<file path="config.mk">
export PLATFORM = ihp-sg13g2
export DESIGN_NAME = usb_tx_encoder
export DESIGN_NICKNAME = d
export VERILOG_FILES = /design/src/rtl/usb_tx_pkg.sv /design/src/rtl/usb_tx_encoder_timer.sv /design/src/rtl/usb_tx_encoder.sv
export SDC_FILE = /design/constraint.sdc
export NUM_CORES = 1
export LEC_CHECK = 0
export ABC_AREA = 0
export BUFFER_PORTS_ARGS = -buffer_cell sg13g2_buf_2
export CORE_ASPECT_RATIO = 0.9
export CORE_MARGIN = 18
export CORE_UTILIZATION = 54
export CTS_BUF_LIST = sg13g2_buf_4
export DETAILED_ROUTE_END_ITERATION = 12
export PLACE_DENSITY = 0.82
export SLEW_MARGIN = 25
export SYNTH_ARGS = -nofsm -noshare
export SYNTH_HDL_FRONTEND = slang
export SYNTH_HIERARCHICAL = 1
export SYNTH_SLANG_ARGS = --single-unit
</file>
<file path="constraint.sdc">
create_clock -name clk -period 1.2 [get_ports clk]
set_input_delay 0 -clock clk [delete_from_list [all_inputs] [get_ports clk]]
set_output_delay 0 -clock clk [all_outputs]
set_load 0.01 [all_outputs]
</file>
<file path="src/rtl/usb_tx_pkg.sv">
// Shared definitions for the USB full-speed transmit encoder.
//   - PID nibbles for the handshake/data packets the TX FSM emits
//   - packet_select encodings
//   - default SYNC byte
//   - line-state and encoder-state enums
//   - small NRZI / PID helpers
package usb_tx_pkg;

  localparam logic [3:0] PID_DATA0 = 4'b0011;
  localparam logic [3:0] PID_DATA1 = 4'b1011;
  localparam logic [3:0] PID_ACK   = 4'b0010;
  localparam logic [3:0] PID_NAK   = 4'b1010;

  typedef enum logic [1:0] {
    SEL_SYNC = 2'd0,
    SEL_PID  = 2'd1,
    SEL_DATA = 2'd2,
    SEL_ZERO = 2'd3
  } pkt_sel_e;

  localparam logic [7:0] SYNC_BYTE_DEFAULT = 8'h80;

  typedef enum logic [1:0] {
    LINE_J,
    LINE_K,
    LINE_SE0
  } line_e;

  typedef enum logic [2:0] {
    ST_IDLE,
    ST_SHIFT,
    ST_STUFF,
    ST_EOP_SE0,
    ST_EOP_J
  } enc_state_e;

  // NRZI: a 0 toggles J<->K, a 1 holds the current level.
  function automatic line_e nrzi_next(input line_e cur, input logic bit_val);
    if (bit_val) return cur;
    return (cur == LINE_J) ? LINE_K : LINE_J;
  endfunction

  // PID byte carries the check nibble (complement) in the upper half.
  function automatic logic [7:0] pid_byte(input logic [3:0] pid);
    return {~pid, pid};
  endfunction

endpackage

</file>
<file path="src/rtl/usb_tx_encoder_timer.sv">
// tx_bit_timer: bit-time rollover counter.
//   clk, rst    : clock, synchronous active-high reset
//   enable      : counter advances only while high
//   clear       : synchronous clear back to 0
//   bit_strobe  : last clock of a bit time (count = CLKS_PER_BIT-1, enabled)
//   pre_strobe  : clock before that (count = CLKS_PER_BIT-2, enabled), used
//                 to line up registered pulses with the bit boundary
module tx_bit_timer #(
  parameter int CLKS_PER_BIT = 8
) (
  input  logic clk,
  input  logic rst,
  input  logic enable,
  input  logic clear,
  output logic bit_strobe,
  output logic pre_strobe
);

  localparam int CW = (CLKS_PER_BIT > 2) ? $clog2(CLKS_PER_BIT) : 1;
  localparam logic [CW-1:0] LAST = CW'(CLKS_PER_BIT - 1);
  localparam logic [CW-1:0] PRE  = CW'(CLKS_PER_BIT - 2);

  logic [CW-1:0] count;

  // NOTE: sequential state uses non-blocking assignments so every flop
  // samples pre-edge values regardless of block ordering.
  always_ff @(posedge clk) begin
    if (rst || clear) begin
      count <= '0;
    end else if (enable) begin
      count <= (count == LAST) ? '0 : count + 1'b1;
    end
  end

  assign bit_strobe = enable && (count == LAST);
  assign pre_strobe = enable && (count == PRE);

endmodule

</file>
<file path="src/rtl/usb_tx_encoder.sv">
// usb_tx_encoder: bit-level USB full-speed transmit datapath.
// Serialises SYNC / PID / data bytes LSB-first with bit stuffing and NRZI,
// then sends EOP (2 bit times SE0 + 1 bit time J).
//   clk, rst        : clock, synchronous active-high reset
//   manual_load     : load byte chosen by packet_select (IDLE only)
//   initiate        : start serialising the loaded byte (IDLE only)
//   packet_select   : 0 SYNC, 1 PID, 2 tx_packet_data, 3 zero byte
//   tx_packet       : PID nibble
//   tx_packet_data  : show-ahead FIFO data byte
//   send_eop        : at the next byte end, send EOP instead of a new byte
//   enable_timer    : bit timer runs only while high (line freezes when low)
//   clear_timer     : abort, return to idle J
//   dplus_out/dminus_out : registered line drive
//   next_byte       : pulse in last clock of a byte's last bit (incl. stuff)
//   eop_done        : pulse in last clock of the EOP J bit
module usb_tx_encoder
  import usb_tx_pkg::*;
#(
  parameter int         CLKS_PER_BIT = 8,
  parameter logic [7:0] SYNC_BYTE    = SYNC_BYTE_DEFAULT
) (
  input  logic       clk,
  input  logic       rst,
  input  logic       manual_load,
  input  logic       initiate,
  input  logic [1:0] packet_select,
  input  logic [3:0] tx_packet,
  input  logic [7:0] tx_packet_data,
  input  logic       send_eop,
  input  logic       enable_timer,
  input  logic       clear_timer,
  output logic       dplus_out,
  output logic       dminus_out,
  output logic       next_byte,
  output logic       eop_done
);

  enc_state_e state_q, state_d;
  logic [7:0] shreg_q, shreg_d;
  logic [2:0] bit_idx_q, bit_idx_d;
  logic [2:0] ones_q, ones_d;
  logic       se0_cnt_q, se0_cnt_d;
  line_e      line_q, line_d;
  logic       next_byte_d, eop_done_d;

  logic       bit_strobe, pre_strobe;
  logic [7:0] sel_byte;
  logic       tx_bit, stuff_due, advance;

  tx_bit_timer #(.CLKS_PER_BIT(CLKS_PER_BIT)) u_timer (
    .clk        (clk),
    .rst        (rst),
    .enable     (enable_timer),
    .clear      (clear_timer || (state_q == ST_IDLE)),
    .bit_strobe (bit_strobe),
    .pre_strobe (pre_strobe)
  );

  always_comb begin
    unique case (pkt_sel_e'(packet_select))
      SEL_SYNC: sel_byte = SYNC_BYTE;
      SEL_PID:  sel_byte = pid_byte(tx_packet);
      SEL_DATA: sel_byte = tx_packet_data;
      default:  sel_byte = 8'h00;
    endcase
  end

  assign tx_bit    = shreg_q[0];
  // Sixth consecutive 1 is on the line now: a stuff bit must follow it.
  assign stuff_due = tx_bit && (ones_q == 3'd5);

  // NOTE: every signal driven here gets a default first, so no path through
  // the case statement can leave one unassigned and infer a latch.
  always_comb begin
    state_d     = state_q;
    shreg_d     = shreg_q;
    bit_idx_d   = bit_idx_q;
    ones_d      = ones_q;
    se0_cnt_d   = se0_cnt_q;
    line_d      = line_q;
    next_byte_d = 1'b0;
    eop_done_d  = 1'b0;
    advance     = 1'b0;

    unique case (state_q)
      ST_IDLE: begin
        line_d = LINE_J;
        if (initiate) begin
          state_d   = ST_SHIFT;
          bit_idx_d = 3'd0;
          ones_d    = 3'd0;
          line_d    = nrzi_next(LINE_J, shreg_q[0]);
        end else if (manual_load) begin
          shreg_d = sel_byte;
        end
      end

      ST_SHIFT: begin
        // Pulses are registered, so they are raised one clock ahead of the
        // boundary they mark.
        next_byte_d = pre_strobe && (bit_idx_q == 3'd7) && !stuff_due;
        if (bit_strobe) begin
          if (stuff_due) begin
            state_d = ST_STUFF;
            ones_d  = 3'd0;
            line_d  = nrzi_next(line_q, 1'b0);
          end else begin
            ones_d  = tx_bit ? ones_q + 3'd1 : 3'd0;
            advance = 1'b1;
          end
        end
      end

      ST_STUFF: begin
        next_byte_d = pre_strobe && (bit_idx_q == 3'd7);
        advance     = bit_strobe;
      end

      ST_EOP_SE0: begin
        if (bit_strobe) begin
          if (se0_cnt_q) begin
            state_d   = ST_EOP_J;
            se0_cnt_d = 1'b0;
            line_d    = LINE_J;
          end else begin
            se0_cnt_d = 1'b1;
          end
        end
      end

      ST_EOP_J: begin
        eop_done_d = pre_strobe;
        if (bit_strobe) state_d = ST_IDLE;
      end

      default: state_d = ST_IDLE;
    endcase

    // Move on to the next data bit, the next byte, or EOP. The new byte's
    // first bit goes out straight after the boundary, with no gap.
    if (advance) begin
      state_d = ST_SHIFT;
      if (bit_idx_q != 3'd7) begin
        shreg_d   = shreg_q >> 1;
        bit_idx_d = bit_idx_q + 3'd1;
        line_d    = nrzi_next(line_q, shreg_q[1]);
      end else if (send_eop) begin
        state_d   = ST_EOP_SE0;
        ones_d    = 3'd0;
        se0_cnt_d = 1'b0;
        line_d    = LINE_SE0;
      end else begin
        shreg_d   = sel_byte;
        bit_idx_d = 3'd0;
        line_d    = nrzi_next(line_q, sel_byte[0]);
      end
    end
  end

  always_ff @(posedge clk) begin
    // NOTE: the shift register is a single byte of datapath state, not a
    // memory array, so it is cleared with everything else on reset/abort.
    if (rst || clear_timer) begin
      state_q    <= ST_IDLE;
      shreg_q    <= 8'h00;
      bit_idx_q  <= 3'd0;
      ones_q     <= 3'd0;
      se0_cnt_q  <= 1'b0;
      line_q     <= LINE_J;
      dplus_out  <= 1'b1;
      dminus_out <= 1'b0;
      next_byte  <= 1'b0;
      eop_done   <= 1'b0;
    end else begin
      state_q    <= state_d;
      shreg_q    <= shreg_d;
      bit_idx_q  <= bit_idx_d;
      ones_q     <= ones_d;
      se0_cnt_q  <= se0_cnt_d;
      line_q     <= line_d;
      dplus_out  <= (line_d == LINE_J);
      dminus_out <= (line_d == LINE_K);
      next_byte  <= next_byte_d;
      eop_done   <= eop_done_d;
    end
  end

endmodule

</file>
<file path="ihp-sg13g2_excerpts/config.mk">
# From ihp-sg13g2/config.mk (excerpt)
# A value set with ?= is a default, which the design's own settings replace.
export DONT_USE_CELLS += \
sg13g2_lgcp_1 \
sg13g2_sighold \
sg13g2_slgcp_1 \
sg13g2_dfrbp_2
export IO_PLACER_V ?= Metal2
export IO_PLACER_H ?= Metal3
export CORE_MARGIN ?= 17.5
export PLACE_DENSITY ?= 0.65
export MIN_ROUTING_LAYER    ?= Metal2
export MAX_ROUTING_LAYER    ?= Metal5
</file>
<file path="ihp-sg13g2_excerpts/tech.lef">
# From ihp-sg13g2/lef/sg13g2_tech.lef (excerpt)
LAYER Metal2
  TYPE ROUTING ;
  DIRECTION VERTICAL ;
  PITCH 0.48 ;
  WIDTH 0.20 ;
END Metal2
LAYER Metal3
  TYPE ROUTING ;
  DIRECTION HORIZONTAL ;
  PITCH 0.42 ;
  WIDTH 0.20 ;
END Metal3
LAYER Metal4
  TYPE ROUTING ;
  DIRECTION VERTICAL ;
  PITCH 0.48 ;
  WIDTH 0.20 ;
END Metal4
LAYER Metal5
  TYPE ROUTING ;
  DIRECTION HORIZONTAL ;
  PITCH 0.42 ;
  WIDTH 0.20 ;
END Metal5
# From ihp-sg13g2/lef/sg13g2_stdcell.lef (excerpt)
SITE CoreSite
  CLASS CORE ;
  SIZE 0.48 BY 3.78 ;
END CoreSite
</file>
<file path="ihp-sg13g2_excerpts/setRC.tcl">
# From ihp-sg13g2/setRC.tcl (excerpt)
# kohm/um and pF/um, for estimates until the routed wires are extracted.
set_layer_rc -layer Metal2 -resistance 2.53519E-03 -capacitance 1.69121E-04
set_layer_rc -layer Metal3 -resistance 1.54329E-03 -capacitance 1.82832E-04
set_layer_rc -layer Metal4 -resistance 6.31424E-04 -capacitance 1.66454E-04
set_layer_rc -layer Metal5 -resistance 6.84051E-04 -capacitance 8.57431E-05
set_wire_rc -signal -resistance 2.07259E-03 -capacitance 1.73072E-04
set_wire_rc -clock -resistance 2.48603E-03 -capacitance 1.44812E-04
</file>
<file path="ihp-sg13g2_excerpts/cells.lib">
/* Excerpt of the cell library that the flow read, with its values unchanged. Cells: for some kinds
   of gate, the type with the most instances after synthesis (run 1). It also covers part of the
   worst setup path after layout (run 1). Delay tables are given for some arcs of that path. Where
   several tables fit an arc's edges, the slowest sets its delay; tables that set no delay on this
   path are left out. The other tables are samples, cut to their first index points. Other cells,
   attributes and tables are omitted. */
/* ihp-sg13g2/lib/sg13g2_stdcell_typ_1p20V_25C.lib */
library (sg13g2_stdcell_typ_1p20V_25C) {
  delay_model : table_lookup;
  capacitive_load_unit (1,pf);
  leakage_power_unit : "1pW";
  time_unit : "1ns";
  voltage_unit : "1V";
  nom_temperature : 25;
  nom_voltage : 1.2;
  operating_conditions (sg13g2_stdcell_typ_1p20V_25C) {
    process : 1;
    temperature : 25;
    voltage : 1.2;
  }
  power_lut_template (POWER_7x7ds1) {
    variable_1 : input_transition_time;
    variable_2 : total_output_net_capacitance;
  }
  lu_table_template (TIMING_DELAY_7x7ds1) {
    variable_1 : input_net_transition;
    variable_2 : total_output_net_capacitance;
  }
  power_lut_template (passive_POWER_7x1ds1) {
    variable_1 : input_transition_time;
  }
  cell (sg13g2_a21o_1) {
    area : 12.7008;
    pin (X) {
      direction : "output";
      function : "((A1*A2)+B1)";
      timing () {
        related_pin : "B1";
        timing_sense : positive_unate;
        timing_type : combinational;
        when : "(A1 * !A2)";
        cell_fall (TIMING_DELAY_7x7ds1) {
          index_1 ("0.0186, 0.0966, 0.174, 0.3294, 0.6408, 1.263, 2.5074");
          index_2 ("0.001, 0.0234, 0.039, 0.0648, 0.108, 0.18, 0.3");
          values ( \
            "0.0901402, 0.154753, 0.190701, 0.248833, 0.345181, 0.505336, 0.771759", \
            "0.12255, 0.187535, 0.223801, 0.282021, 0.378277, 0.538487, 0.805015", \
            "0.146158, 0.212662, 0.249121, 0.307515, 0.404032, 0.564307, 0.83072", \
            "0.180788, 0.24963, 0.286374, 0.344934, 0.441959, 0.602351, 0.869126", \
            "0.228856, 0.303456, 0.340949, 0.39918, 0.496167, 0.656833, 0.923722", \
            "0.291131, 0.376099, 0.414691, 0.472539, 0.569275, 0.729958, 0.997325", \
            "0.370661, 0.475097, 0.517637, 0.578478, 0.676273, 0.835808, 1.10286" \
          );
        }
      }
    }
    pin (A1) {
      direction : "input";
      capacitance : 0.00271758;
    }
    pin (A2) {
      direction : "input";
      capacitance : 0.00280734;
    }
    pin (B1) {
      direction : "input";
      capacitance : 0.00263163;
    }
  }
  cell (sg13g2_and3_1) {
    area : 12.7008;
    pin (X) {
      direction : "output";
      function : "(A*B*C)";
      timing () {
        related_pin : "A";
        timing_sense : positive_unate;
        timing_type : combinational;
        cell_fall (TIMING_DELAY_7x7ds1) {
          index_1 ("0.0186, 0.0966, 0.174, 0.3294, 0.6408, 1.263, 2.5074");
          index_2 ("0.001, 0.0234, 0.039, 0.0648, 0.108, 0.18, 0.3");
          values ( \
            "0.0603311, 0.11736, 0.152359, 0.209954, 0.305861, 0.465554, 0.731839", \
            "0.0950463, 0.153547, 0.18865, 0.246168, 0.342223, 0.501956, 0.768754", \
            "0.117302, 0.177467, 0.212699, 0.270265, 0.366204, 0.526106, 0.792165", \
            "0.148083, 0.212674, 0.248002, 0.305694, 0.401699, 0.561547, 0.82798", \
            "0.188985, 0.262033, 0.298036, 0.355207, 0.450967, 0.610199, 0.876677", \
            "0.238122, 0.325056, 0.362373, 0.420243, 0.516256, 0.675306, 0.940994", \
            "0.29496, 0.403625, 0.446033, 0.507632, 0.604822, 0.764567, 1.03049" \
          );
        }
      }
    }
    pin (A) {
      direction : "input";
      capacitance : 0.00253572;
    }
    pin (B) {
      direction : "input";
      capacitance : 0.00251441;
    }
    pin (C) {
      direction : "input";
      capacitance : 0.00252248;
    }
  }
  cell (sg13g2_buf_8) {
    area : 23.5872;
    pin (X) {
      direction : "output";
      function : "A";
      timing () {
        related_pin : "A";
        timing_sense : positive_unate;
        timing_type : combinational;
        cell_rise (TIMING_DELAY_7x7ds1) {
          index_1 ("0.0186, 0.0966, 0.174, 0.3294, 0.6408, 1.263, 2.5074");
          index_2 ("0.001, 0.1872, 0.312, 0.5184, 0.864, 1.44, 2.4");
          values ( \
            "0.0558704, 0.128711, 0.172578, 0.244419, 0.365035, 0.565099, 0.898737", \
            "0.0936785, 0.167695, 0.211413, 0.283443, 0.403843, 0.604508, 0.938082", \
            "0.118276, 0.194256, 0.23788, 0.309986, 0.430223, 0.630608, 0.964049", \
            "0.153844, 0.234287, 0.277558, 0.348997, 0.468887, 0.668695, 1.00243", \
            "0.202884, 0.292883, 0.335451, 0.406911, 0.526009, 0.725633, 1.05896", \
            "0.269509, 0.377137, 0.419155, 0.489546, 0.608051, 0.806617, 1.13888", \
            "0.359444, 0.487487, 0.536873, 0.606497, 0.725066, 0.923544, 1.25452" \
          );
        }
      }
    }
    pin (A) {
      direction : "input";
      capacitance : 0.00856578;
    }
  }
  cell (sg13g2_dfrbpq_1) {
    area : 48.9888;
    cell_leakage_power : 510.516;
    pin (Q) {
      direction : "output";
      function : "IQ";
    }
    pin (CLK) {
      direction : "input";
      capacitance : 0.00276968;
      internal_power () {
        rise_power (passive_POWER_7x1ds1) {
          index_1 ("0.0186, 0.0966, 0.174");
          values ( \
            "0.0110468, 0.0106605, 0.0106869" \
          );
        }
      }
    }
    pin (D) {
      direction : "input";
      capacitance : 0.00141962;
    }
    pin (RESET_B) {
      direction : "input";
      capacitance : 0.00508666;
    }
    ff (IQ,IQN) {
      clear : "RESET_B'";
      clocked_on : "CLK";
      next_state : "D";
    }
  }
  cell (sg13g2_nand2_1) {
    area : 7.2576;
    cell_leakage_power : 81.2456;
    pin (Y) {
      direction : "output";
      function : "!(A*B)";
      internal_power () {
        related_pin : "B";
        rise_power (POWER_7x7ds1) {
          index_1 ("0.0186, 0.0966, 0.174");
          index_2 ("0.001, 0.0234");
          values ( \
            "0.00191815, 0.00206323", \
            "0.00176814, 0.00192937", \
            "0.00188254, 0.00186873" \
          );
        }
      }
    }
    pin (A) {
      direction : "input";
      capacitance : 0.00288593;
    }
    pin (B) {
      direction : "input";
      capacitance : 0.00297812;
    }
  }
  cell (sg13g2_nor2_1) {
    area : 7.2576;
    cell_leakage_power : 82.9235;
    pin (Y) {
      direction : "output";
      function : "!(A+B)";
    }
    pin (A) {
      direction : "input";
      capacitance : 0.00304068;
    }
    pin (B) {
      direction : "input";
      capacitance : 0.00291906;
    }
  }
}
</file>
# Word-level counts from Yosys, hierarchy flattened
# Index checks and enable logic that the tools add are counted.
# op_classes
n_addsub,3
eq_ne,19
n_mux,67
bitwise,2
reduce_logical,15
# ops
operator,n
$mux W3,20
$mux W8,6
$mux W2,16
$pmux W8 S3,1
$ne A3 B3 Y1 const B,7
$mux W1,19
$eq A3 B3 Y1 const B,5
$pmux W3 S5,1
$add A3 B1 Y3 const B,3
$reduce_and A7 Y1,1
$eq A3 B2 Y1 const B,2
$logic_not A2 Y1,3
$pmux W2 S3,1
$pmux W3 S2,1
$logic_and A1 B1 Y1,5
$eq A2 B1 Y1 const B,2
$not A4 Y4,1
$pmux W1 S2,2
$eq A3 B1 Y1 const B,1
$logic_not A3 Y1,1
$logic_or A1 B1 Y1,3
$eq A2 B2 Y1 const B,1
$ne A2 B2 Y1 const B,1
$reduce_or A2 Y1,1
other kinds (2),2
# word_totals
register_bits,27
input_bits,21
output_inout_bits,4
elab_cells,117

# Longest topological paths before layout
# Gate-level depths: netlist (run 1).
# depth
ltp_word,11
depth_mapped,9
ltp_nobuf,8

# By module
# Netlist (run 1), hierarchy kept.
# modules_own_cells
mod,n_inst,cells_each,area_each_um2,seq_area_each_um2
usb_tx_encoder,1,207,2922.7,1175.7
tx_bit_timer,1,16,277.6,147.0

# Worst setup path after synthesis (run 1)
# No wires, ideal clock.
# synth_path
path_type,register -> register
start,register u_timer.count[1]
end,register shreg_q[1]
setup_time_ns,0.127
arrival_time_ns,1.145
required_ns,1.073
path_slack_ns,-0.072
stages_incl_launch_ff,10
n_path_buf,2
period_less_slack_ns,1.272
path_cell_list,dfrbpq_1 > nand3_1 > nor2_1 > buf_1 > nand2b_1 > a21oi_2 > a21o_1 > buf_8 > mux2_1 > o21ai_1
# synth_via
elab_chain_cells,5
# synth_lines
element,line_no,source
start: declaration,usb_tx_encoder_timer.sv:23,logic [CW-1:0] count;
start signal: assignment,usb_tx_encoder_timer.sv:31,count <= (count == LAST) ? '0 : count + 1'b1;
$eq A3 B3 Y1 *,usb_tx_encoder_timer.sv:35,assign bit_strobe = enable && (count == LAST);
$logic_and A1 B1 Y1 *,usb_tx_encoder_timer.sv:35,
named net bit_strobe,usb_tx_encoder.sv:46,"logic bit_strobe, pre_strobe;"
$mux W1,usb_tx_encoder.sv:102,if (bit_strobe) begin
$pmux W1 S2 *,usb_tx_encoder.sv:85,unique case (state_q)
$mux W8 *,usb_tx_encoder.sv:141,if (advance) begin
end signal: assignment,usb_tx_encoder.sv:176,shreg_q <= shreg_d;
end: declaration,usb_tx_encoder.sv:39,"logic [7:0] shreg_q, shreg_d;"
# The timed path passes the listed nets; every way through them passes the cells marked *.
# A chain may end at the register's enable or synchronous reset.

# Worst setup path in the final report (run 1)
# layout_path
start,register state_q[1]
end,register dplus_out
# layout_via
elab_chain_cells,4
elab_cells_between_ends,8
cone_classes,3 x eq/ne; 3 x mux; 2 x reduce/logical
# layout_lines
element,line_no,source
start: declaration,usb_tx_encoder.sv:38,"enc_state_e state_q, state_d;"
start signal: assignment,usb_tx_encoder.sv:175,state_q <= state_d;
"$eq A3 B2 Y1, or another cell as far along",usb_tx_encoder.sv:85,
$pmux W2 S3 or $pmux W1 S2 (tied branches),usb_tx_encoder.sv:85,
$mux W2 *,usb_tx_encoder.sv:141,
$logic_not A2 Y1 *,usb_tx_encoder.sv:181,dplus_out <= (line_d == LINE_J);
end signal: assignment,usb_tx_encoder.sv:181,
end: declaration,usb_tx_encoder.sv:32,"output logic dplus_out,"
# Mark *: on every way between the ends. The rest lies on a longest branch, timed or not.

# Use of the excerpt's cells after synthesis (run 1)
# synth_cells_by_type
lib_cell,n,total_area_um2
dfrbpq_1,27,1322.7
nand2_1,21,152.4
nor2_1,19,137.9
a21o_1,4,50.8
and3_1,3,38.1
buf_8,2,47.2
types not in the excerpt (27),147,1451.2
all cells,223,3200.3

# Slew, load and delay along the final worst setup path (run 1)
# Loads are pin plus wire capacitance. Wire resistance can move a delay away from a plain table lookup.
# layout_launch
path_type,register -> register
launch_clock_arrival_ns,0.1996
# layout_path_arcs
lib_cell,pins,edges,wire_delay_in_ns,input_transition_ns,fanout,load_pF,arc_delay_ns,out_arrival_ns
dfrbpq_1,CLK->Q,rise->fall,0.0000,0.0547,4,0.0173,0.2114,0.4111
nand2b_2,A_N->Y,fall->fall,0.0000,0.0608,2,0.0074,0.1194,0.5305
a21o_1,B1->X,fall->fall,0.0000,0.0479,2,0.0194,0.1552,0.6857
a21oi_2,A2->Y,fall->rise,0.0004,0.0760,2,0.0141,0.1110,0.7971
buf_8,A->X,rise->rise,0.0002,0.0860,8,0.0370,0.1027,0.9000
nand3_1,B->Y,rise->fall,0.0005,0.0336,3,0.0194,0.1704,1.0708
and3_1,A->X,fall->fall,0.0003,0.1798,2,0.0089,0.1396,1.2107
a21o_1,A1->X,fall->fall,0.0001,0.0415,1,0.0018,0.1032,1.3140
# layout_path_end
arrival_time_ns,1.3140
required_ns,1.2940
path_slack_ns,-0.0200

==> metrics.yaml, run 1 <==
end_kind: "flop"
swShare: 0.177
leakagePower_nw: 134
syn_inst: 223
clock_latency_ps: 200
synth_top_area_frac: 0.413
vias: 1705
p_comb_frac: 0.113
min_path_type: "input pin to flop"
fin_skew_ps: 9.68
clkSlewWorstSetupHoldPaths_ps: 50
antenna_found_initial: 0
cts_tree: "built"
nets: 324
dp_hpwl_mm: 4.56
clockBufferDepth: 2
grt_pass1_vias: 1676
final_cell_area_um2: 3930
maxCapViolCount: 0
status: "finished, violations left"
fin_util: 0.679
rsz0062_at_grt: "yes"
ys_ff_latch: 27
diodes: 0
crit_path_start_kind: "flop"
p_sw_mw: 0.319
violations: "negative setup slack"
grt_max_degree: 9
total_power_mw: 1.80
floorplan.rows: 19
drc_errors: 0
final.setup.worst_slack_ps: -20.0
yosys_warnings: 4
crit_fanout: 8
clkPwrFrac: 0.202
io_buffer_count: 24
fin_setup_tns_ps: -26.7
holdWs_ps: 28.7
worst_pin_slew_ps: 210
cts_buffers: 5
finalSetupViolCount: 2
clkSinkCount: 27
dr.pass1.iters: 4
fanout_violations: 0
critPathRequiredTime_ps: 1290
wl_mm: 5.96
placed_area_um2: 3710
placedCellCount: 290
critical_path_class: "flop to flop"
cp.arrival_ps: 1310
fillCellCount: 304
finalCriticalPeriod_ps: 1220
dieWidth_um: 117
avgSynthCellArea_um2: 14.4
place_congestion: 0.487
synth_flop_cell: "dfrbpq_1"
die-area_um2: 12800
routedWlPerCell_um: 19.6
p_seq_frac: 0.685
yosys-top-cells-area: "dfrbpq_1 41%, nand2_1 4.8%, o21ai_1 4.5%"
pre_cts_ws_ps: -90.5
area_growth_pct: 22.8
io_pins: 25
taps: 0
max_slew_margin: 0.916
track_usage: 0.0652
stdcell_count: 304
route.antenna.remaining_nets: 0
via_per_inst: 5.61
internal_power_mw: 1.48
grt_pass1_wl_mm: 9.66
ys_types: 33
max_freq_ghz: 0.820
slew_violations: 0
ys_seq_area_frac: 0.413
coreArea_um2: 5790
hold_violations: 0
fin_crit_sh: 1.02
drive_above_1_share: 0.171
power.density_nw_per_um2: 458
cts_root_buf: "buf_4"
peakVddDrop_mv: 2.71
grt-ovfl-total: 0
start_util: 0.553
synth_area_um2: 3200
initialDrtViolationCount: 105
h-tree-depth: 2
die_y_um: 109
yosysTopAreaCell: "dfrbpq_1"
==> power by group through the flow <==
stage	Sequential (mW)	Clock, mW	Combinational (mW)
2_1_floorplan	1.25	0	0.132
3_3_place_gp	1.25	0	0.185
3_5_place_dp	1.25	0	0.188
4_1_cts	1.23	0.375	0.192
5_1_grt	1.23	0.405	0.226
6_report	1.23	0.363	0.204
==> cell families (layout without fill, tap and decap cells) <==
family / count (synthesis) / in the layout / synth area share
simple gates: 108 / 108 / 0.309
compound gates: 45 / 45 / 0.142
buf+inv: 29 / 85 / 0.0692
flops: 27 / 27 / 0.413
mux: 7 / 7 / 0.0397
xor+xnor: 5 / 5 / 0.0227
other cells: 2 / 27 / 0.00454
==> registers in the layout, summed over array words and instances, names as in the netlist <==
name and cells:
shreg_q 8, line_q 2, dplus_out 1, ones_q 3
bit_idx_q 3, eop_done 1, next_byte 1, state_q 3
dminus_out 1, se0_cnt_q 1, u_timer/count 3
==> cells in the mapped netlist, types with 2 or more instances <==
cell type,instances
nor3_1,8
o21ai_1,16
nor3_2,2
inv_1,18
a221oi_1,2
nor2b_1,6
nand4_1,5
nor2_1,19
a21oi_1,14
dfrbpq_1,27
buf_1,6
or2_1,4
a22oi_1,8
mux2_1,7
nand2_1,21
a21o_1,4
and2_1,6
buf_8,2
nand3_1,13
tiehi,2
nand2b_1,9
and3_1,3
nand3b_1,6
buf_2,2
xor2_1,4
and4_1,2
==> critical path, cell delays in order, from the launching register on <==
cell and delay (ps):
dfrbpq_1 210, nand2b_2 120, a21o_1 160, a21oi_2 110, buf_8 100, nand3_1 170
and3_1 140, a21o_1 100
==> worst paths after layout <==
kind / cells after the start / slack (ps) / startpoint / endpoint
worst min-delay path: 3 / 30 / enable_timer / u_timer/count[0]$_SDFFE_PP0P_
worst max-delay path: 7 / -20 / state_q[1]$_SDFFE_PP0P_ / dplus_out$_SDFF_PP1_
worst min register to register: 2 / 290 / shreg_q[6]$_SDFF_PP0_ / shreg_q[5]$_SDFF_PP0_
worst max register to register: 7 / -20 / state_q[1]$_SDFFE_PP0P_ / dplus_out$_SDFF_PP1_
==> cell usage in the layout (no fill, tap or decap), drive strengths merged, types with 5 or more instances in the layout <==
cell type | Yosys | final
o21ai | 16 | 16
nor3 | 10 | 10
nand3b | 6 | 6
a22oi | 8 | 8
mux2 | 7 | 7
dfrbpq | 27 | 27
nand2b | 10 | 10
inv | 18 | 21
a21oi | 15 | 15
and2 | 6 | 6
nand2 | 22 | 22
buf | 11 | 63
nor2b | 7 | 7
tiehi | 2 | 27
nand4 | 5 | 5
nand3 | 13 | 13
nor2 | 19 | 19
==> layout make-up <==
| type | count | area, µm² | share of cell area |
|---|---|---|---|
| sequential | 27 | 1320 | 0.337 |
| clock inverter | 3 | 16.3 | 0.00415 |
| timing repair buffer | 59 | 533 | 0.136 |
| clock buffer | 5 | 72.6 | 0.0185 |
| tie | 27 | 196 | 0.0498 |
| multi-input combinational | 165 | 1690 | 0.430 |
| inverter | 18 | 98.0 | 0.0249 |
==> layer usage <==
layer   track usage  wire, µm  vias to the layer above
Metal5            0         0                        -
Metal4            0       189                        0
Metal3       0.0983      2490                       49
Metal2        0.172      3280                      740
Metal1            -         -                      916
==> what timing repair did <==
item | in CTS | in global routing
resized for setup | 5 | 12
setup buffers | 0 | 5
setup endpoints to repair | 11 | 20
pin swaps | 0 | 11
endpoints found under the hold margin | 3 | 0
hold buffers | 1 | 0
Power figures use the tool's default switching activity.
==> run 2: changes to the inputs <==
--- a/config.mk
+++ b/config.mk
@@ -9,10 +9,10 @@
 export BUFFER_PORTS_ARGS = -buffer_cell sg13g2_buf_2
 export CORE_ASPECT_RATIO = 0.9
 export CORE_MARGIN = 18
-export CORE_UTILIZATION = 54
-export CTS_BUF_LIST = sg13g2_buf_4
+export CORE_UTILIZATION = 52
+export CTS_BUF_LIST = sg13g2_buf_4 sg13g2_buf_8 sg13g2_buf_16
 export DETAILED_ROUTE_END_ITERATION = 12
-export PLACE_DENSITY = 0.82
+export PLACE_DENSITY = 0.8
 export SLEW_MARGIN = 25
 export SYNTH_ARGS = -nofsm -noshare
 export SYNTH_HDL_FRONTEND = slang
==> run 2 against run 1 <==
  * The flow still finishes with violations (negative setup slack)
  * Via count fell by 0.88%
  * Largest cell class unchanged
  * Hold slack got worse by 0.90 ps
  * Count of clock-buffer cells in the layout did not move
  * Critical endpoint is now shreg_q[1]$_SDFF_PP0_
  * Combinational power barely moved
  * Sequential cell count did not move
  * Critical path depth did not move
  * Clock power fell by 2%
  * Final area rose by 1.3%
  * Clock skew rose by 0.78 ps
  * Wire length rose by 3.9%
  * Non-clock buffer count rose by 6
  * Global-route usage barely moved
==> metrics.yaml, run 2 (synthesis gave the netlist of run 1 again) <==
antenna_found_initial: 0  # unchanged
dp_hpwl_mm: 4.89  # +7.3%
slew_violations: 0  # unchanged
violations: "negative setup slack"
cts_root_buf: "buf_4"
taps: 0  # unchanged
fin_util: 0.676  # -0.00299
metal3WireLength_mm: 2.58  # +3.5%
clockBufferDepth: 2  # unchanged
cts_buffers: 5  # unchanged
holdWs_ps: 27.9  # -0.897 ps
end_kind: "flop"
critPathLaunch: "u_timer/count[1]$_SDFFE_PP0P_"
route.antenna.remaining_nets: 0  # unchanged
hold_violations: 0  # unchanged
clkSlewWorstSetupHoldPaths_ps: 60  # about the same
status: "finished, violations left"
vias: 1690  # -0.88%
clock_latency_ps: 200  # about the same
grt_pass1_wl_mm: 9.89  # +2.3%
ff2ff_setup_slack_ps: -60  # -40 ps
max_slew_margin: 0.904  # -0.0122
r2r_cells: 7  # unchanged
placedCellCount: 294  # +1.4%
crit_slowest_cell: "a21o_2"
worst_pin_slew_ps: 241  # +30.5 ps
place_congestion: 0.486  # -0.16%
r2r_start: "u_timer/count[1]$_SDFFE_PP0P_"
finalSetupViolCount: 15  # +13
io_buffer_count: 24  # unchanged
floorplan.rows: 19  # unchanged
fin_skew_ps: 10.5  # +0.783 ps
cts_tree: "built"
fillCellCount: 309  # +1.6%
placed_area_um2: 3720  # +0.44%
start_util: 0.543  # -0.00970
rsz0062_at_grt: "yes"
diodes: 0  # unchanged
coreArea_um2: 5890  # +1.8%
grt_max_degree: 9  # unchanged
wl_metal2_mm: 3.41  # +3.7%
dr_wl_metal4_um: 210  # +11%
max_freq_ghz: 0.794  # -3.1%
power.density_nw_per_um2: 450  # -1.8%
min_path_type: "input pin to flop"
stdcell_count: 310  # +2.0%
top_register: "shreg_q"
fin_crit_sh: 1.05  # +0.0331
clkSinkCount: 27  # unchanged
final_cell_mix: "31 x buf_1, 29 x buf_2, 27 x tiehi"
grt-ovfl-total: 0  # unchanged
largest_register_ff_count: 8  # unchanged
critical_path_class: "flop to flop"
fanout_violations: 0  # unchanged
dieWidth_um: 119  # +1.3%
fin_setup_tns_ps: -508  # -481 ps
drive_above_1_share: 0.181  # +0.00959
die-area_um2: 13100  # +2.6%
drc_errors: 0  # unchanged
initialDrtViolationCount: 153  # +46%
dr.pass1.iters: 4  # unchanged
final_common_cell: "buf_1"
routedWlPerCell_um: 20.0  # +1.9%
rr_endpoint: "shreg_q[1]$_SDFF_PP0_"
final_cell_area_um2: 3980  # +1.3%
grt_pass1_vias: 1684  # +0.48%
cp.arrival_ps: 1330  # +20 ps
h-tree-depth: 2  # unchanged
maxCapViolCount: 0  # unchanged
critPathRequiredTime_ps: 1270  # -20 ps
leakagePower_nw: 139  # +3.1%
crit_path_end: "shreg_q[1]$_SDFF_PP0_"
crit_fanout: 7  # -1
nets: 330  # +1.9%
peakVddDrop_mv: 6.57  # +140%
finalCriticalPeriod_ps: 1260  # +39.7 ps
final.setup.worst_slack_ps: -59.7  # -39.7 ps
critPathMaxStageDelay_ps: 210  # about the same
area_growth_pct: 24.5
track_usage: 0.0652  # about the same
die_y_um: 110  # +1.3%
cp_cell_sequence: "nand3_1, nor2_2, nand2b_1, a21oi_2, a21o_2, mux2_1, o21ai_1"
io_pins: 25  # unchanged
via_per_inst: 5.45  # -2.8%
crit_path_start_kind: "flop"
wl_mm: 6.19  # +3.9%
run 2: cell count changes in the layout (fill, tap and decap cells not counted), moves of 2 or more:
cell | previous run | this run
a21oi_2 | 3 | 5
a21oi_1 | 12 | 10
nor3_2 | 4 | 2
buf_2 | 26 | 29
buf_1 | 29 | 31
nor3_1 | 6 | 8
run 2: cell type report:
class / instances / area [µm²] / area share
timing repair buffer: 65 / 590 / 0.148
clock buffer: 5 / 72.6 / 0.0182
tie: 27 / 196 / 0.0492
sequential: 27 / 1320 / 0.332
clock inverter: 3 / 16.3 / 0.00410
inverter: 18 / 98.0 / 0.0246
multi-input combinational: 165 / 1690 / 0.423
run 2: what timing repair did:
| item | 4_1_cts | 5_1_grt |
|---|---|---|
| pin swaps | 9 | 16 |
| hold buffers | 1 | 0 |
| setup buffers | 3 | 4 |
| endpoints found under the hold margin | 3 | 0 |
| gates resized for setup | 7 | 13 |
| endpoints found under the setup margin | 20 | 22 |
run 2: critical path, delay by kind of cell, from the launching register on:
family / cells / cell delay [ps]
AO/OA/AOI/OAI: 3 / 420
flip-flops: 1 / 190
AND/OR/NAND/NOR: 3 / 340
multiplexers: 1 / 180
run 2: power by group:
part | internal, mW | switching [mW] | total [mW]
clock | 0.162 | 0.195 | 0.357
combinational | 0.0904 | 0.111 | 0.202
sequential | 1.23 | 0.00698 | 1.23
total | 1.48 | 0.313 | 1.79
run 2: worst min-delay path by stage:
stage,start,to,depth (start not counted)
final,enable_timer,u_timer/count[0]$_SDFFE_PP0P_,3
after global routing,enable_timer,u_timer/count[0]$_SDFFE_PP0P_,3
after CTS,enable_timer,u_timer/count[0]$_SDFFE_PP0P_,3
after detailed placement,rst,u_timer/count[2]$_SDFFE_PP0P_,2
after global placement,rst,u_timer/count[0]$_SDFFE_PP0P_,2
after floorplan,rst,u_timer/count[2]$_SDFFE_PP0P_,1
run 2: through the flow:
step	power [mW]	worst slack, ps
finish	1.79	-59.7
detailed placement	1.44	-116
CTS	1.79	-16.7
global route	1.86	-131
floorplan	1.38	-20.5
global placement	1.44	-50.9
run 2: metal layers:
layer | track usage | vias up | share of wire
Metal1 | - | 922 | -
Metal4 | 0 | 0 | 0.034
Metal5 | 0 | - | 0
Metal2 | 0.171 | 724 | 0.55
Metal3 | 0.0986 | 44 | 0.42
==> run 3: changes to the inputs <==
--- a/config.mk
+++ b/config.mk
@@ -6,7 +6,7 @@
 export NUM_CORES = 1
 export LEC_CHECK = 0
 export ABC_AREA = 0
-export BUFFER_PORTS_ARGS = -buffer_cell sg13g2_buf_2
+export BUFFER_PORTS_ARGS = -buffer_cell sg13g2_buf_4
 export CORE_ASPECT_RATIO = 0.9
 export CORE_MARGIN = 18
 export CORE_UTILIZATION = 52
@@ -18,3 +18,4 @@
 export SYNTH_HDL_FRONTEND = slang
 export SYNTH_HIERARCHICAL = 1
 export SYNTH_SLANG_ARGS = --single-unit
+export TNS_END_PERCENT = 1
==> run 3 against run 2 <==
  * The flow still finishes with violations (negative setup slack)
  * Die area is the same
  * Worst setup slack gained 15 ps
  * Sequential cell count is the same
  * Critical path depth grew 1
  * Fmax grew 1.2%
  * Via count grew 1.3%
  * Core utilization grew 0.89 points
  * Critical endpoint is now dplus_out$_SDFF_PP1_
  * Largest cell class unchanged
==> metrics.yaml, run 3 (synthesis gave the netlist of run 1 again) <==
status: "finished, violations left"
io_buffer_count: 24  # unchanged
place_congestion: 0.485  # -0.10%
cts_root_buf: "buf_4"
hold_path_depth: 3  # unchanged
slew_violations: 0  # unchanged
io_pins: 25  # unchanged
critPathRequiredTime_ps: 1300  # +30 ps
area_growth_pct: 26.1
max_slew_margin: 0.910  # +0.00572
worst_pin_slew_ps: 227  # -14.3 ps
power.density_nw_per_um2: 448  # -0.47%
critical_path_class: "flop to flop"
fin_util: 0.685  # +0.00893
cts_tree: "built"
dr.pass1.iters: 4  # unchanged
maxCapViolCount: 0  # unchanged
rsz0062_at_grt: "yes"
total_power_mw: 1.81  # +0.84%
coreArea_um2: 5890  # unchanged
critPathMaxStageDelay_ps: 190  # -20 ps
clkSinkCount: 27  # unchanged
top_register: "shreg_q"
start_util: 0.543  # unchanged
metal3WireLength_mm: 2.63  # +2.1%
taps: 0  # unchanged
wl_metal2_mm: 3.18  # -6.8%
grt-ovfl-total: 0  # unchanged
holdPathEnd: "u_timer/count[0]$_SDFFE_PP0P_"
antenna_found_initial: 0  # unchanged
via_per_inst: 5.63  # +3.3%
peakVddDrop_mv: 5.70  # -13%
grt_pass1_wl_mm: 9.78  # -1.0%
ff2ff_setup_slack_ps: -40  # +20 ps
track_usage: 0.0659  # +0.000627
min_path_type: "input pin to flop"
cp.arrival_ps: 1340  # about the same
end_kind: "flop"
final_cell_mix: "30 x buf_1, 29 x buf_4, 27 x tiehi"
cp_cell_sequence: "nand3_1, nor2_2, nand2b_1, a21oi_2, buf_8, nand3_1, and3_1, a21o_1"
placedCellCount: 295  # +0.34%
fin_crit_sh: 1.04  # -0.0126
floorplan.rows: 19  # unchanged
finalSetupViolCount: 10  # -5
drc_errors: 0  # unchanged
fillCellCount: 297  # -3.9%
leakagePower_nw: 138  # -0.48%
crit_buf_inv: 1  # +1
clkSlewWorstSetupHoldPaths_ps: 60  # about the same
dr_wl_metal4_um: 171  # -19%
diodes: 0  # unchanged
fanout_violations: 0  # unchanged
wl_mm: 5.98  # -3.5%
rr_endpoint: "dplus_out$_SDFF_PP1_"
nets: 324  # -1.8%
r2r_cells: 8  # +1
cts_setup_buffers: 0  # -3
clockBufferDepth: 2  # unchanged
dp_hpwl_mm: 4.82  # -1.4%
finalCriticalPeriod_ps: 1240  # -15.1 ps
max_freq_ghz: 0.803  # +1.2%
crit_slowest_cell: "dfrbpq_2"
h-tree-depth: 2  # unchanged
final_common_cell: "buf_1"
grt_pass1_vias: 1732  # +2.9%
dieWidth_um: 119  # unchanged
fin_skew_ps: 9.17  # -1.30 ps
crit_path_start_kind: "flop"
cts_buffers: 5  # unchanged
final.setup.worst_slack_ps: -44.6  # +15.1 ps
grt_max_degree: 9  # unchanged
min_from: "enable_timer"
vias: 1712  # +1.3%
hold_violations: 0  # unchanged
crit_fanout: 8  # +1
cp_top_family: "simple AND/OR/NAND/NOR gates"
route.antenna.remaining_nets: 0  # unchanged
routedWlPerCell_um: 19.7  # -1.5%
stdcell_count: 304  # -1.9%
violations: "negative setup slack"
initialDrtViolationCount: 147  # -3.9%
holdWs_ps: 6.18  # -21.7 ps
r2r_start: "u_timer/count[1]$_SDFFE_PP0P_"
die_y_um: 110  # unchanged
die-area_um2: 13100  # unchanged
cp_common_cell: "nand3_1"
largest_register_ff_count: 8  # unchanged
drive_above_1_share: 0.155  # -0.0260
clock_latency_ps: 200  # about the same
[run 3: cell count changes in the layout (fill, tap and decap cells not counted), moves of 2 or more]
cell | before | now
nor2_2 | 4 | 2
buf_4 | 6 | 29
buf_2 | 29 | 1
a21oi_1 | 10 | 13
a21oi_2 | 5 | 2
nor2_1 | 15 | 17
[run 3: worst min-delay path: stages]
cell	delay [ps]
buf_4	70
xnor2_1	80
nor3_1	30
[run 3: repair_timing]
| item | CTS | global route |
|---|---|---|
| endpoints found under the hold margin | 3 | 0 |
| resized for setup | 2 | 9 |
| gates cloned | 0 | 0 |
| endpoints found under the setup margin | 20 | 22 |
| pin swaps | 2 | 16 |
| hold buffers | 1 | 0 |
[run 3: per-layer routing]
layer,GRT usage,part of all wire
Metal5,0,0
Metal3,0.106,0.44
Metal2,0.163,0.53
Metal4,0.000722,0.029
[run 3: stage by stage]
step	setup WS [ps]	instance area, µm²	TNS (ps)
final	-44.6	4040	-202
after global routing	-147	4040	-2110
after CTS	-7.91	4000	-17.0
after detailed placement	-56.9	3880	-322
after global placement	-11.2	3880	-11.6
after floorplan	-20.5	3390	-123
[run 3: how the worst max path moves through the flow]
stage | end | cells past startpoint | slack, ps | startpoint
detailed placement | bit_idx_q[2]$_SDFF_PP0_ | 8 | -60 | u_timer/count[1]$_SDFFE_PP0P_
floorplan | shreg_q[1]$_SDFF_PP0_ | 9 | -20 | u_timer/count[1]$_SDFFE_PP0P_
finish | dplus_out$_SDFF_PP1_ | 8 | -40 | u_timer/count[1]$_SDFFE_PP0P_
CTS | shreg_q[2]$_SDFF_PP0_ | 8 | -8 | u_timer/count[2]$_SDFFE_PP0P_
global placement | se0_cnt_q$_SDFF_PP0_ | 8 | -10 | u_timer/count[1]$_SDFFE_PP0P_
global route | shreg_q[1]$_SDFF_PP0_ | 8 | -150 | u_timer/count[1]$_SDFFE_PP0P_
[run 3: power by group]
part | internal [mW] | switching [mW]
Clock | 0.162 | 0.195
Combinational | 0.108 | 0.107
Sequential | 1.23 | 0.00789
Total | 1.50 | 0.310
[run 3: area by class of cell]
class                           count  area (µm²)  area share
Multi-Input combinational cell    165        1670       0.413
Sequential cell                    27        1330       0.329
Timing Repair Buffer               59         662       0.164
Tie cell                           27         196      0.0485
Inverter                           18        98.0      0.0243
Clock buffer                        5        72.6      0.0180
Clock inverter                      3        16.3     0.00404
